--- src/rtl/pipe_regs_fde.sv ---
// F/D and D/E pipeline registers with stall/flush control and a sticky protocol flag.
// Define PIPE_REGS_PERF_CNT_EN to build the stall/bubble performance counters.
module pipe_regs_fde #(
  parameter logic [31:0] RESET_PC  = 32'h0000_0000,
  parameter logic [31:0] NOP_INSTR = 32'h0000_0013,
  parameter int          CTRL_W    = 10
) (
  input  logic              clk,
  input  logic              rst,
  input  logic              StallF,
  input  logic              StallD,
  input  logic              FlushD,
  input  logic              FlushE,
  input  logic [31:0]       PCNextF,
  input  logic [31:0]       InstrF,
  input  logic [31:0]       PCPlus4F,
  input  logic [CTRL_W-1:0] CtrlD,
  input  logic [31:0]       RD1D,
  input  logic [31:0]       RD2D,
  input  logic [31:0]       ImmExtD,
  input  logic [4:0]        Rs1D,
  input  logic [4:0]        Rs2D,
  input  logic [4:0]        RdD,
  output logic [31:0]       PCF,
  output logic [31:0]       InstrD,
  output logic [31:0]       PCD,
  output logic [31:0]       PCPlus4D,
  output logic              ValidD,
  output logic [CTRL_W-1:0] CtrlE,
  output logic [31:0]       RD1E,
  output logic [31:0]       RD2E,
  output logic [31:0]       ImmExtE,
  output logic [31:0]       PCE,
  output logic [31:0]       PCPlus4E,
  output logic [4:0]        Rs1E,
  output logic [4:0]        Rs2E,
  output logic [4:0]        RdE,
  output logic              ValidE,
  output logic              ProtoErr,
  output logic [31:0]       StallCnt,
  output logic [31:0]       BubbleCnt
);

  always_ff @(posedge clk) begin
    if (rst) begin
      PCF <= RESET_PC;
    end else if (!StallF) begin
      PCF <= PCNextF;
    end
  end

  always_ff @(posedge clk) begin
    if (rst || FlushD) begin
      InstrD   <= NOP_INSTR;
      PCD      <= '0;
      PCPlus4D <= '0;
      ValidD   <= 1'b0;
    end else if (!StallD) begin
      InstrD   <= InstrF;
      PCD      <= PCF;
      PCPlus4D <= PCPlus4F;
      ValidD   <= 1'b1;
    end
  end

  // A bubble clears CtrlE too, so no write enable survives into E.
  always_ff @(posedge clk) begin
    if (rst || FlushE) begin
      CtrlE    <= '0;
      RD1E     <= '0;
      RD2E     <= '0;
      ImmExtE  <= '0;
      PCE      <= '0;
      PCPlus4E <= '0;
      Rs1E     <= '0;
      Rs2E     <= '0;
      RdE      <= '0;
      ValidE   <= 1'b0;
    end else begin
      CtrlE    <= CtrlD;
      RD1E     <= RD1D;
      RD2E     <= RD2D;
      ImmExtE  <= ImmExtD;
      PCE      <= PCD;
      PCPlus4E <= PCPlus4D;
      Rs1E     <= Rs1D;
      Rs2E     <= Rs2D;
      RdE      <= RdD;
      ValidE   <= ValidD;
    end
  end

  // Holding D while F advances would drop an instruction.
  always_ff @(posedge clk) begin
    if (rst) begin
      ProtoErr <= 1'b0;
    end else if (StallD && !StallF && !FlushD) begin
      ProtoErr <= 1'b1;
    end
  end

`ifdef PIPE_REGS_PERF_CNT_EN
  logic [31:0] stall_cnt;
  logic [31:0] bubble_cnt;

  always_ff @(posedge clk) begin
    if (rst) begin
      stall_cnt  <= '0;
      bubble_cnt <= '0;
    end else begin
      if (StallD && stall_cnt != 32'hFFFF_FFFF) begin
        stall_cnt <= stall_cnt + 32'd1;
      end
      if (FlushE && bubble_cnt != 32'hFFFF_FFFF) begin
        bubble_cnt <= bubble_cnt + 32'd1;
      end
    end
  end

  assign StallCnt  = stall_cnt;
  assign BubbleCnt = bubble_cnt;
`else
  assign StallCnt  = '0;
  assign BubbleCnt = '0;
`endif

endmodule

--- config.mk ---
export PLATFORM = asap7
export DESIGN_NAME = pipe_regs_fde
export DESIGN_NICKNAME = d
export VERILOG_FILES = /design/src/rtl/pipe_regs_fde.sv
export SDC_FILE = /design/constraint.sdc
export NUM_CORES = 1
export LEC_CHECK = 0
export BUFFER_PORTS_ARGS = -buffer_cell BUFx2_ASAP7_75t_R
export CAP_MARGIN = 20
export CORE_MARGIN = 1.5
export CORE_UTILIZATION = 50
export CORNER = BC
export DETAILED_ROUTE_END_ITERATION = 10
export GPL_TIMING_DRIVEN = 1
export PLACE_DENSITY = 0.86
export SLEW_MARGIN = 20
export SYNTH_ARGS = -nofsm -noshare
export SYNTH_HDL_FRONTEND = slang
export SYNTH_SLANG_ARGS = --single-unit
export TNS_END_PERCENT = 100
--- constraint.sdc ---
# times in ps, capacitances in fF
create_clock -name clk -period 205 [get_ports clk]
set_input_delay 41 -clock clk [delete_from_list [all_inputs] [get_ports clk]]
set_output_delay 41 -clock clk [all_outputs]
set_load 0.5 [all_outputs]
; ---- Word-level counts from Yosys, hierarchy flattened
; Index checks and enable logic that the tools add are counted.
[op_classes]
reduce_logical = 6
[op_table]
columns = op, count
row1 = 1-bit logical AND, 2
row2 = 1-bit zero test, 2
row3 = 1-bit logical OR, 2
[word_totals]
regBits = 316
out_inout_bits = 380
input_bits = 223
elab_cells = 22

; ---- Longest topological paths before layout
; Gate-level depths: netlist of run 1.
[logic_depth]
ltp_word = 3
mapped_depth = 6
mapped_depth_nobuf = 3

; ---- Least setup slack after synthesis of run 1
; OpenSTA, ideal clock, no wires.
[synth_timing]
path_kind = input port to flip-flop
from = input port StallD
to = register InstrD[25]
t_required_ps = 189.8
n_path_buf = 3
setup_time_ps = 15.2
path_stages = 5
slack_ps = 74.4
t_arrival_ps = 115.4
cell_sequence = BUFx6f BUFx12f INVx3 BUFx3 OA211x2
[synth_lines]
columns = element, line
row1 = from (decl), 11  ; input logic StallD,
row2 = to (signal assigned), 59  ; InstrD <= InstrF;
row3 = to (decl), 25  ; output logic [31:0] InstrD,
; No word-level cell between the ends.

; ---- Worst setup path after layout of run 1
[layout_timing]
from = register PCD[1]
to = output port PCD[1]
[layout_lines]
columns = element, line
row1 = from (decl), 26  ; output logic [31:0] PCD,
row2 = from (signal assigned), 55  ; PCD <= '0;
row3 = from (signal assigned), 60  ; PCD <= PCF;
; No word-level cell between the ends.

==> results of run 1 <==
layout make-up:
class	instances	area, um2
repair buffers	806	59.7
well taps	130	3.79
tie cells	64	2.80
flip-flops and latches	316	92.1
multi-input cells	450	43.2
inverters	319	14.0
fillers	1206	88.6
clock buffers	56	8.60
cell usage after synthesis:
master / number / share of area (%)
INVx1: 318 / 8.7
BUFx4f: 1 / 0.073
AO32x1: 1 / 0.073
NOR2x2: 1 / 0.091
OA211x2: 124 / 9.1
OR2x2: 92 / 5.1
OA21x2: 2 / 0.13
AO21x1: 3 / 0.16
BUFx6f: 4 / 0.37
AND2x2: 188 / 10
BUFx2: 94 / 4.3
BUFx3: 23 / 1.3
INVx3: 1 / 0.046
TIELOx1: 1 / 0.027
NAND2x1: 35 / 1.9
DFFHQNx1: 316 / 58
BUFx12f: 2 / 0.33
NOR2x1: 4 / 0.22
sequential cells by signal (all words and copies together) (netlist names):
signal	count
ImmExtE	32
InstrD	32
PCD	32
PCE	32
PCF	32
PCPlus4D	32
PCPlus4E	32
RD1E	32
RD2E	32
CtrlE	10
RdE	5
Rs1E	5
Rs2E	5
ProtoErr	1
ValidD	1
ValidE	1
layer usage:
layer	GRT usage [%]	wire length (um)	vias up
M7	0	0	-
M6	0	1	0
M5	6.80	488	2
M4	8.09	816	411
M3	27.3	2310	1340
M2	24.7	1520	6520
M1	-	-	4959
worst paths after layout:
kind                                                start                 endpoint  slack [ps]  cells past startpoint
worst max-delay path                  PCD[1]$_SDFFE_PP0N_                   PCD[1]          22                      2
worst min-delay path                            InstrF[0]   InstrD[0]$_SDFFE_PP1N_           5                      5
worst max register to register       PCF[24]$_SDFFE_PP0N_     PCF[24]$_SDFFE_PP0N_         123                      3
worst min register to register  PCPlus4D[16]$_SDFFE_PP0N_  PCPlus4E[16]$_SDFF_PP0_          44                      2
worst max-delay path, delay by kind of cell, from the launching register on:
| kind | cells | cell delay (ps) |
|---|---|---|
| buffers and inverters | 2 | 32 |
| DFF | 1 | 40 |
through the flow:
stage               cells  power, W  util [%]  hold WS (ps)
CTS                  2141   0.00490      71.7          2.03
global placement     1839   0.00301      63.2          43.0
finish               2141   0.00493      71.7          4.91
global route         2141   0.00503      71.7         0.740
floorplan            1273   0.00282         -          42.7
detailed placement   1839   0.00302      63.2          43.6
kinds of logic after synthesis:
family / share of synthesized area, %
other: 0.0274
flip-flops: 57.8
AND/OR/NAND/NOR: 17.6
buffers and inverters: 15.1
AO/OA/AOI/OAI: 9.44
where the power goes:
group          switching (W)  total [W]  internal [W]
logic               0.000251   0.000619      0.000367
registers          0.0000343    0.00246       0.00242
clock network       0.000806    0.00185       0.00105
total                0.00109    0.00493       0.00383
repair_timing:
item                                    CTS  global route
gates resized for setup                   0             0
endpoints found under the setup margin    0             0
hold buffers                            246             0
hold endpoints to repair                125             0
==> metrics, run 1 <==
result of the run finished, final reports clean; total number of H-tree levels 2; Post-DRT Antenna Nets 0; clock tree from TritonCTS built; RSZ-0062 raised after global routing false; cell with the biggest individual delay on the critical path DFFHQNx1; CP max FO 2; top library cells by usage in the layout, fill and taps aside 791 x BUFx2, 318 x INVx1, 316 x DFFHQNx1; worst-skew pair later-pin latency 69 ps; Initial Util between 50% and 60%; overall fraction of global-route tracks in use 13.6%; net count of the finished layout around 2200; Top-Level Pins ~600; max-cap violations 0; most frequent standard cell in the layout excluding fill and tap cells BUFx2; number of hold violations in the final report 0; crit path kind reg2out; Synth Warn # 1; count of distinct cell types in the synthesized netlist 18; clk_skew 3.53 ps; Placed Area roughly 200 um2; register bit count reported by yosys 316; total wirelength of the detailed-routed design 5.13 mm; final number of setup-violating endpoints 0; maximum clock path buffer count 3; Setup crit start kind flip-flop; Placement Setup Slack 39.6 ps; pin count of the biggest net entering global routing 52; WL per Instance 2.40 um; Port Buffers between 500 and 600; postcts setup bufs 0; Worst EP required between 150 and 200 ps; fin area between 200 and 250 um2; maximum achievable frequency around 5500 MHz; placeable core region 313 um2; area overhead of the layout relative to synthesis 40.6%; root buf cell BUFx4; total number of clock tree sinks 316; Horiz. Die Dim 20.9 um; Tmin final between 150 and 200 ps; worst min-delay path class in2reg; sum of overflow across all layers after global routing 0; placer congestion estimate ~0.6; Data arrival, critical path ~140 ps; number of design-rule violations left by the first detailed-router iteration 244; crit-path max cell delay roughly 40 ps; die height 20.9 um; HPWL reported at the end of detailed placement around 3.5 mm; vias after detailed routing roughly 13000; wire length of the first global-routing pass 7.37 mm; clock buffers created by TritonCTS 35; Worst IR Drop VDD roughly 6800 uV; Slew headroom 76.9%; cell-by-cell listing of the critical path INVx1 > BUFx2; Cell Rows 65; Die Footprint 435 um2; total power divided by cell area 22000 nW/um2; post-DR vias/cell 6.18; final-report max-slew violation count 0; Final Cycle Share 89.1%; type of destination of the critical path primary output; mean area per synthesized cell ~0.13 um2; count of mapped cells out of synthesis between 1000 and 1500; transition time of the tightest slew-check pin around 74 ps; accumulated negative setup slack 0 ps; P_leak around 140 nW; share of cells above drive strength 1 a little over three fifths; CTS clock-pin slew for the worst setup and hold paths between 10 and 15 ps; Post-Synthesis Cell Area ~160 um2; First-pass DRT Iterations 4; final critical-path setup slack 22.4 ps; sequential area share after synthesis just under 60%; post-route DRC violation count 0; number of global-route vias before repair between 10000 and 15000; Antenna Diode Count 0
No activity file was read; power rests on OpenSTA's default activity.
==> run 2, diff against run 1 <==
--- a/config.mk
+++ b/config.mk
@@ -5,8 +5,10 @@
 export SDC_FILE = /design/constraint.sdc
 export NUM_CORES = 1
 export LEC_CHECK = 0
+export ABC_CLOCK_PERIOD_IN_PS = 205
 export BUFFER_PORTS_ARGS = -buffer_cell BUFx2_ASAP7_75t_R
 export CAP_MARGIN = 20
+export CORE_ASPECT_RATIO = 0.9
 export CORE_MARGIN = 1.5
 export CORE_UTILIZATION = 50
 export CORNER = BC
==> constraint.sdc (replaced) <==
# times in ps, capacitances in fF
create_clock -name clk -period 205 [get_ports clk]
set_input_delay 41 -clock clk [delete_from_list [all_inputs] [get_ports clk]]
set_output_delay 41 -clock clk [all_outputs]
set_load 1 [all_outputs]
==> metrics, run 2 (synthesis gave the netlist of run 1 again) <==
Data arrival, critical path 143 ps (about the same); die height 19.9 um (-4.4%); maximum achievable frequency 5440 MHz (-0.64%); placeable core region 315 um2 (+0.59%); CP max FO 2 (unchanged); Cell Rows 62 (-4.6%); net switching power 0.00111 W (+1.7%); Setup crit start kind flip-flop; pin count of the biggest net entering global routing 79 (+52%); internal power summed over all cells 0.00380 W (-0.98%); r2r worst-path depth 2 (-1); clock buffers created by TritonCTS 36 (+2.9%); clk_skew 4.03 ps (+0.509 ps); CTS clock-pin slew for the worst setup and hold paths 12 ps (about the same); Logic pwr share 13.0% (+0.4 points); hold depth 5 (unchanged); total of hold buffers inserted after clock tree synthesis 246 (unchanged); final standard cell count with taps included and fillers excluded 2133 (-0.37%); Top delay family on crit path flip-flops; most frequent standard cell in the layout excluding fill and tap cells BUFx2; placer congestion estimate 0.561 (-4.8%); WP depth 2 (unchanged); final-report max-slew violation count 0 (unchanged); Tmin final 184 ps (+1.17 ps); clock tree from TritonCTS built; crit-path max cell delay 43 ps (+4 ps); cell-by-cell listing of the critical path INVx1 > BUFx2; area overhead of the layout relative to synthesis 40.2%; worst min-delay path class in2reg; Initial Util 50.7% (-0.30 points); Reg2Reg Launch Point PCD[0]$_SDFFE_PP0N_; Switching Fraction 22.6% (+0.46 points); Die Footprint 435 um2 (about the same); Worst EP required 164 ps (about the same); overall fraction of global-route tracks in use 13.5% (-0.13 points); cell with the biggest individual delay on the critical path DFFHQNx1; HPWL reported at the end of detailed placement 3.43 mm (-2.4%); Slew headroom 57.1% (-20 points); RSZ-0062 raised after global routing false; Clock power frac 36.9% (-0.7 points); accumulated negative setup slack 0 ps (unchanged); Horiz. Die Dim 21.8 um (+4.6%); fin area 223 um2 (-0.31%); post-DR vias/cell 6.21 (+0.48%); core utilization of the finished layout 71.0% (-0.64 points); postcts setup bufs 0 (unchanged); root buf cell BUFx4; Sequential Power Share 50.0% (+0.2 points); Worst IR Drop VDD 8960 uV (+31%); result of the run finished, final reports clean; P_leak 144 nW (-0.39%); type of destination of the critical path primary output; number of gates resized after CTS 0 (unchanged); WL per Instance 2.40 um (about the same); FF-to-FF setup slack 123 ps (about the same); Top-Level Pins 603 (unchanged); hold path start InstrF[0]; buffer and inverter count on the worst path 2 (unchanged); crit path kind reg2out; number of design-rule violations left by the first detailed-router iteration 313 (+28%); final critical-path setup slack 21.2 ps (-1.17 ps); total number of clock tree sinks 316 (unchanged); wire length of the first global-routing pass 7.36 mm (-0.18%); post-route DRC violation count 0 (unchanged); number of placed instances with taps included 1828 (-0.60%); maximum clock path buffer count 3 (unchanged); total wirelength of the detailed-routed design 5.12 mm (-0.35%); sum of overflow across all layers after global routing 0 (unchanged); Placed Area 197 um2 (-0.28%); number of hold violations in the final report 0 (unchanged); Antenna Diode Count 0 (unchanged); reg-to-reg critical path endpoint PCE[0]$_SDFF_PP0_; Post-DRT Antenna Nets 0 (unchanged); First-pass DRT Iterations 4 (unchanged); vias after detailed routing 13246 (+0.11%); total power divided by cell area 22000 nW/um2 (about the same); Port Buffers 538 (unchanged); Final Cycle Share 89.6% (+0.57 points); number of global-route vias before repair 12724 (+1.2%); Placement Setup Slack 37.6 ps (-1.97 ps); top library cells by usage in the layout, fill and taps aside 799 x BUFx2, 318 x INVx1, 316 x DFFHQNx1; total number of H-tree levels 2 (unchanged); net count of the finished layout 2211 (-0.18%); max-cap violations 0 (unchanged); final number of setup-violating endpoints 0 (unchanged); share of cells above drive strength 1 63.2% (about the same); worst hold path endpoint InstrD[0]$_SDFFE_PP1N_; transition time of the tightest slew-check pin 137 ps (+63.6 ps); worst-skew pair later-pin latency 68 ps (about the same)
-- run 2: cell types whose count changed in the layout (fill, tap and decap cells not counted), sizes merged --
cell	delta
BUF	-2
-- run 2: worst max-delay path by stage --
| stage | slack (ps) | end | from |
|---|---|---|---|
| 2_1_floorplan | 74 | InstrD[25]$_SDFFE_PP0N_ | StallD |
| 3_3_place_gp | 39 | PCD[2]$_SDFFE_PP0N_ | StallD |
| 3_5_place_dp | 38 | PCD[8]$_SDFFE_PP0N_ | StallD |
| 4_1_cts | 20 | PCD[0] | PCD[0]$_SDFFE_PP0N_ |
| 5_1_grt | 14 | PCD[0] | PCD[0]$_SDFFE_PP0N_ |
| 6_report | 21 | PCD[0] | PCD[0]$_SDFFE_PP0N_ |
-- run 2: cell type report --
cell class,instances,area [um2]
inverters,319,14.0
clock buffers,59,8.46
repair buffers,801,59.3
multi-input cells,450,43.2
well taps,124,3.62
flip-flops and latches,316,92.1
fillers,1181,91.1
tie cells,64,2.80
-- run 2: power by group through the flow --
stage	Sequential (W)	Combinational (W)	Clock, W
2_1_floorplan	0.00252	0.000327	0
3_3_place_gp	0.00252	0.000511	0
3_5_place_dp	0.00252	0.000517	0
4_1_cts	0.00245	0.000624	0.00180
5_1_grt	0.00246	0.000666	0.00189
6_report	0.00246	0.000640	0.00181
-- run 2: worst register-to-register path: stages (launching register included) --
cell and delay, ps:
DFFHQNx1 43, INVx1 14, AND2x2 16
-- run 2: routing by layer --
metal	up-vias	global-route usage (%)	routed length, um	share of wire, %
M1	4953	-	-	-
M2	6562	25.1	1520	30
M3	1323	26.4	2240	44
M4	408	8.84	872	17
M5	0	6.16	476	9.3
M6	0	0	0	0
M7	-	0	0	0
-- run 2: through the flow --
stage / hold WS, ps / power (W)
floorplan: 43.3 / 0.00284
global placement: 43.1 / 0.00303
detailed placement: 43.8 / 0.00304
CTS: 1.35 / 0.00488
global route: 0.374 / 0.00501
finish: 4.94 / 0.00491
==> run 3, diff against run 2 <==
--- a/config.mk
+++ b/config.mk
@@ -5,6 +5,7 @@
 export SDC_FILE = /design/constraint.sdc
 export NUM_CORES = 1
 export LEC_CHECK = 0
+export ABC_AREA = 1
 export ABC_CLOCK_PERIOD_IN_PS = 205
 export BUFFER_PORTS_ARGS = -buffer_cell BUFx2_ASAP7_75t_R
 export CAP_MARGIN = 20
@@ -12,9 +13,10 @@
 export CORE_MARGIN = 1.5
 export CORE_UTILIZATION = 50
 export CORNER = BC
+export CTS_CLUSTER_DIAMETER = 15
 export DETAILED_ROUTE_END_ITERATION = 10
 export GPL_TIMING_DRIVEN = 1
-export PLACE_DENSITY = 0.86
+export PLACE_DENSITY = 0.83
 export SLEW_MARGIN = 20
 export SYNTH_ARGS = -nofsm -noshare
 export SYNTH_HDL_FRONTEND = slang
==> metrics, run 3 <==
Setup crit start kind flip-flop; net count of the finished layout 2676 (+21%); reg-to-reg critical path endpoint PCD[13]$_SDFFE_PP0N_; First-pass DRT Iterations 4 (unchanged); ranking of synthesized cells by instance count 438 x INVx1, 316 x DFFHQNx1, 194 x NAND2x1, 118 x NOR2x1, 101 x NOR2x2; most frequent standard cell in the layout excluding fill and tap cells BUFx2; accumulated negative setup slack 0 ps (unchanged); Worst IR Drop VDD 6330 uV (-29%); area overhead of the layout relative to synthesis 42.4%; routed wl M4 879 um (+0.80%); total of hold buffers inserted after clock tree synthesis 434 (+76%); hold path start RdD[0]; final critical-path setup slack 12.4 ps (-8.85 ps); Port Buffers 538 (unchanged); number of global-route vias before repair 15299 (+20%); complex-gate fraction of the synthesized area 8.03% (-1.4 points); post-route DRC violation count 0 (unchanged); postcts setup bufs 0 (unchanged); total number of H-tree levels 2 (unchanged); r2r worst-path depth 3 (+1); Top-Level Pins 603 (unchanged); final-report max-slew violation count 0 (unchanged); wire length of the first global-routing pass 8.60 mm (+17%); FF-to-FF setup slack 113 ps (-9 ps); Cell Rows 67 (+8.1%); root buf cell BUFx4; vias after detailed routing 15529 (+17%); pin count of the biggest net entering global routing 33 (-58%); transition time of the tightest slew-check pin 108 ps (-29.7 ps); max-cap violations 0 (unchanged); clk_skew 4.96 ps (+0.921 ps); result of the run finished, final reports clean; dominant combinational cell family by area after synthesis simple AND/OR/NAND/NOR gates; Post-Synthesis Cell Area 184 um2 (+16%); cell type with the largest total area after synthesis DFFHQNx1; Placement Setup Slack 36.5 ps (-1.15 ps); Synth Warn # 1 (unchanged); sum of overflow across all layers after global routing 0 (unchanged); RSZ-0062 raised after global routing false; Critical Path End PCD[13]; CTS clock-pin slew for the worst setup and hold paths 14 ps (+2 ps); WL per Instance 2.29 um (-4.6%); startpoint of the worst setup timing path PCD[13]$_SDFFE_PP0N_; Top FF cell, synth DFFHQNx1; maximum achievable frequency 5190 MHz (-4.6%); number of hold violations in the final report 0 (unchanged); sum of M3 wire segment lengths after detailed routing 2.94 mm (+31%); total wirelength of the detailed-routed design 5.97 mm (+17%); placer congestion estimate 0.565 (+0.84%); core utilization of the finished layout 71.8% (+0.82 points); total power divided by cell area 19200 nW/um2 (-13%); final standard cell count with taps included and fillers excluded 2607 (+22%); Pwr Total 0.00503 W (+2.5%); worst min-delay path class in2reg; P_leak 152 nW (+5.8%); sequential area share after synthesis 50.0% (-7.8 points); clock tree from TritonCTS built; crit path kind reg2out; routed length on M2 1.75 mm (+15%); Die Footprint 493 um2 (+13%); top library cells by usage in the layout, fill and taps aside 992 x BUFx2, 438 x INVx1, 316 x DFFHQNx1; total number of clock tree sinks 316 (unchanged); number of gates resized after CTS 0 (unchanged); maximum clock path buffer count 3 (unchanged); count of distinct cell types in the synthesized netlist 19 (+1); Data arrival, critical path 152 ps (+9 ps); die height 21.2 um (+6.4%); Slew headroom 66.3% (+9.3 points); Initial Util 50.4% (-0.22 points); worst-skew pair later-pin latency 72 ps (+3 ps); register bit count reported by yosys 316 (unchanged); Reg2Reg Launch Point PCD[13]$_SDFFE_PP0N_; fraction of the mapped netlist area in simple logic gates 24.6% (+7.0 points); Horiz. Die Dim 23.2 um (+6.5%); mean area per synthesized cell 0.126 um2 (-4.2%); share of cells above drive strength 1 49.1% (-14 points); clock buffers created by TritonCTS 36 (unchanged); count of mapped cells out of synthesis 1460 (+21%); number of placed instances with taps included 2105 (+15%); overall fraction of global-route tracks in use 13.9% (+0.43 points); CP max FO 2 (unchanged); type of destination of the critical path primary output; number of design-rule violations left by the first detailed-router iteration 304 (-2.9%); final number of setup-violating endpoints 0 (unchanged); Tmin final 193 ps (+8.85 ps); adder and majority cell fraction of the synthesized area 0% (unchanged); Antenna Diode Count 0 (unchanged); proportion of synthesized flip-flops having asynchronous set or reset 0% (unchanged); post-DR vias/cell 5.96 (-4.1%); Post-DRT Antenna Nets 0 (unchanged); highest routing layer actually used M6; xor-xnor portion of the synthesized cell area 0% (unchanged); placeable core region 365 um2 (+16%); HPWL reported at the end of detailed placement 3.71 mm (+8.1%); top-area cell type share of the netlist area 50.0% (-7.8 points); most repeated cell in the gate-level netlist after synthesis INVx1; ranking of synthesized cells by area DFFHQNx1 50%, INVx1 10%, NAND2x1 9.2%; Worst EP required 164 ps (about the same); Final Cycle Share 94.0% (+4.3 points)
-- run 3: cell count changes in the layout (fill, tap and decap cells not counted), moves of 115 or more --
cell,delta
INVx1,+120
AND2x2,-156
NAND2x1,+159
NOR2x1,+115
BUFx2,+193
OA211x2,-124
-- run 3: routing by layer --
metal | track usage, % | vias up
M1 | - | 5882
M2 | 26.0 | 7745
M3 | 29.9 | 1450
M4 | 6.69 | 443
M5 | 5.02 | 9
M6 | 0 | 0
M7 | 0 | -
-- run 3: how the worst min path moves through the flow --
stage	end	slack, ps	cells after the start
after global placement	PCPlus4E[21]$_SDFF_PP0_	36	1
after detailed placement	PCPlus4E[10]$_SDFF_PP0_	37	1
after CTS	ImmExtE[22]$_SDFF_PP0_	-16	3
after floorplan	PCE[31]$_SDFF_PP0_	36	1
final	RdE[0]$_SDFF_PP0_	6	5
after global routing	RD1E[7]$_SDFF_PP0_	1	5
-- run 3: cell type report --
type                       instances  area (um2)
clock buffer                      57        7.96
clock inverter                     1      0.0729
fill                            1317         103
inverter                         441        19.4
multi-input combinational        576        60.3
sequential                       316        92.1
tap                              134        3.91
tie                               64        2.80
timing repair buffer            1018        76.0
-- run 3: kinds of logic (layout without fill, tap and decap cells) --
group                  after synthesis  count (layout)
AND/OR/NAND/NOR                    449             449
other                                1              64
flip-flops                         316             316
buffers and inverters              567            1517
AO/OA/AOI/OAI                      127             127
-- run 3: power breakdown --
part | switching, W | total, W | internal [W]
sequential | 0.0000391 | 0.00245 | 0.00241
combinational | 0.000425 | 0.000821 | 0.000396
clock | 0.000827 | 0.00176 | 0.000934
total | 0.00129 | 0.00503 | 0.00374
-- run 3: per-stage QoR --
step,hold slack [ps],instance area (um2)
after floorplan,35.8,187
after global placement,36.4,222
after detailed placement,36.7,222
after CTS,-16.4,262
after global routing,1.21,262
final,5.63,262
-- run 3: worst max-delay path: stages (launching register included) --
cell	delay [ps]
DFFHQNx1	47
INVx1	15
BUFx2	17
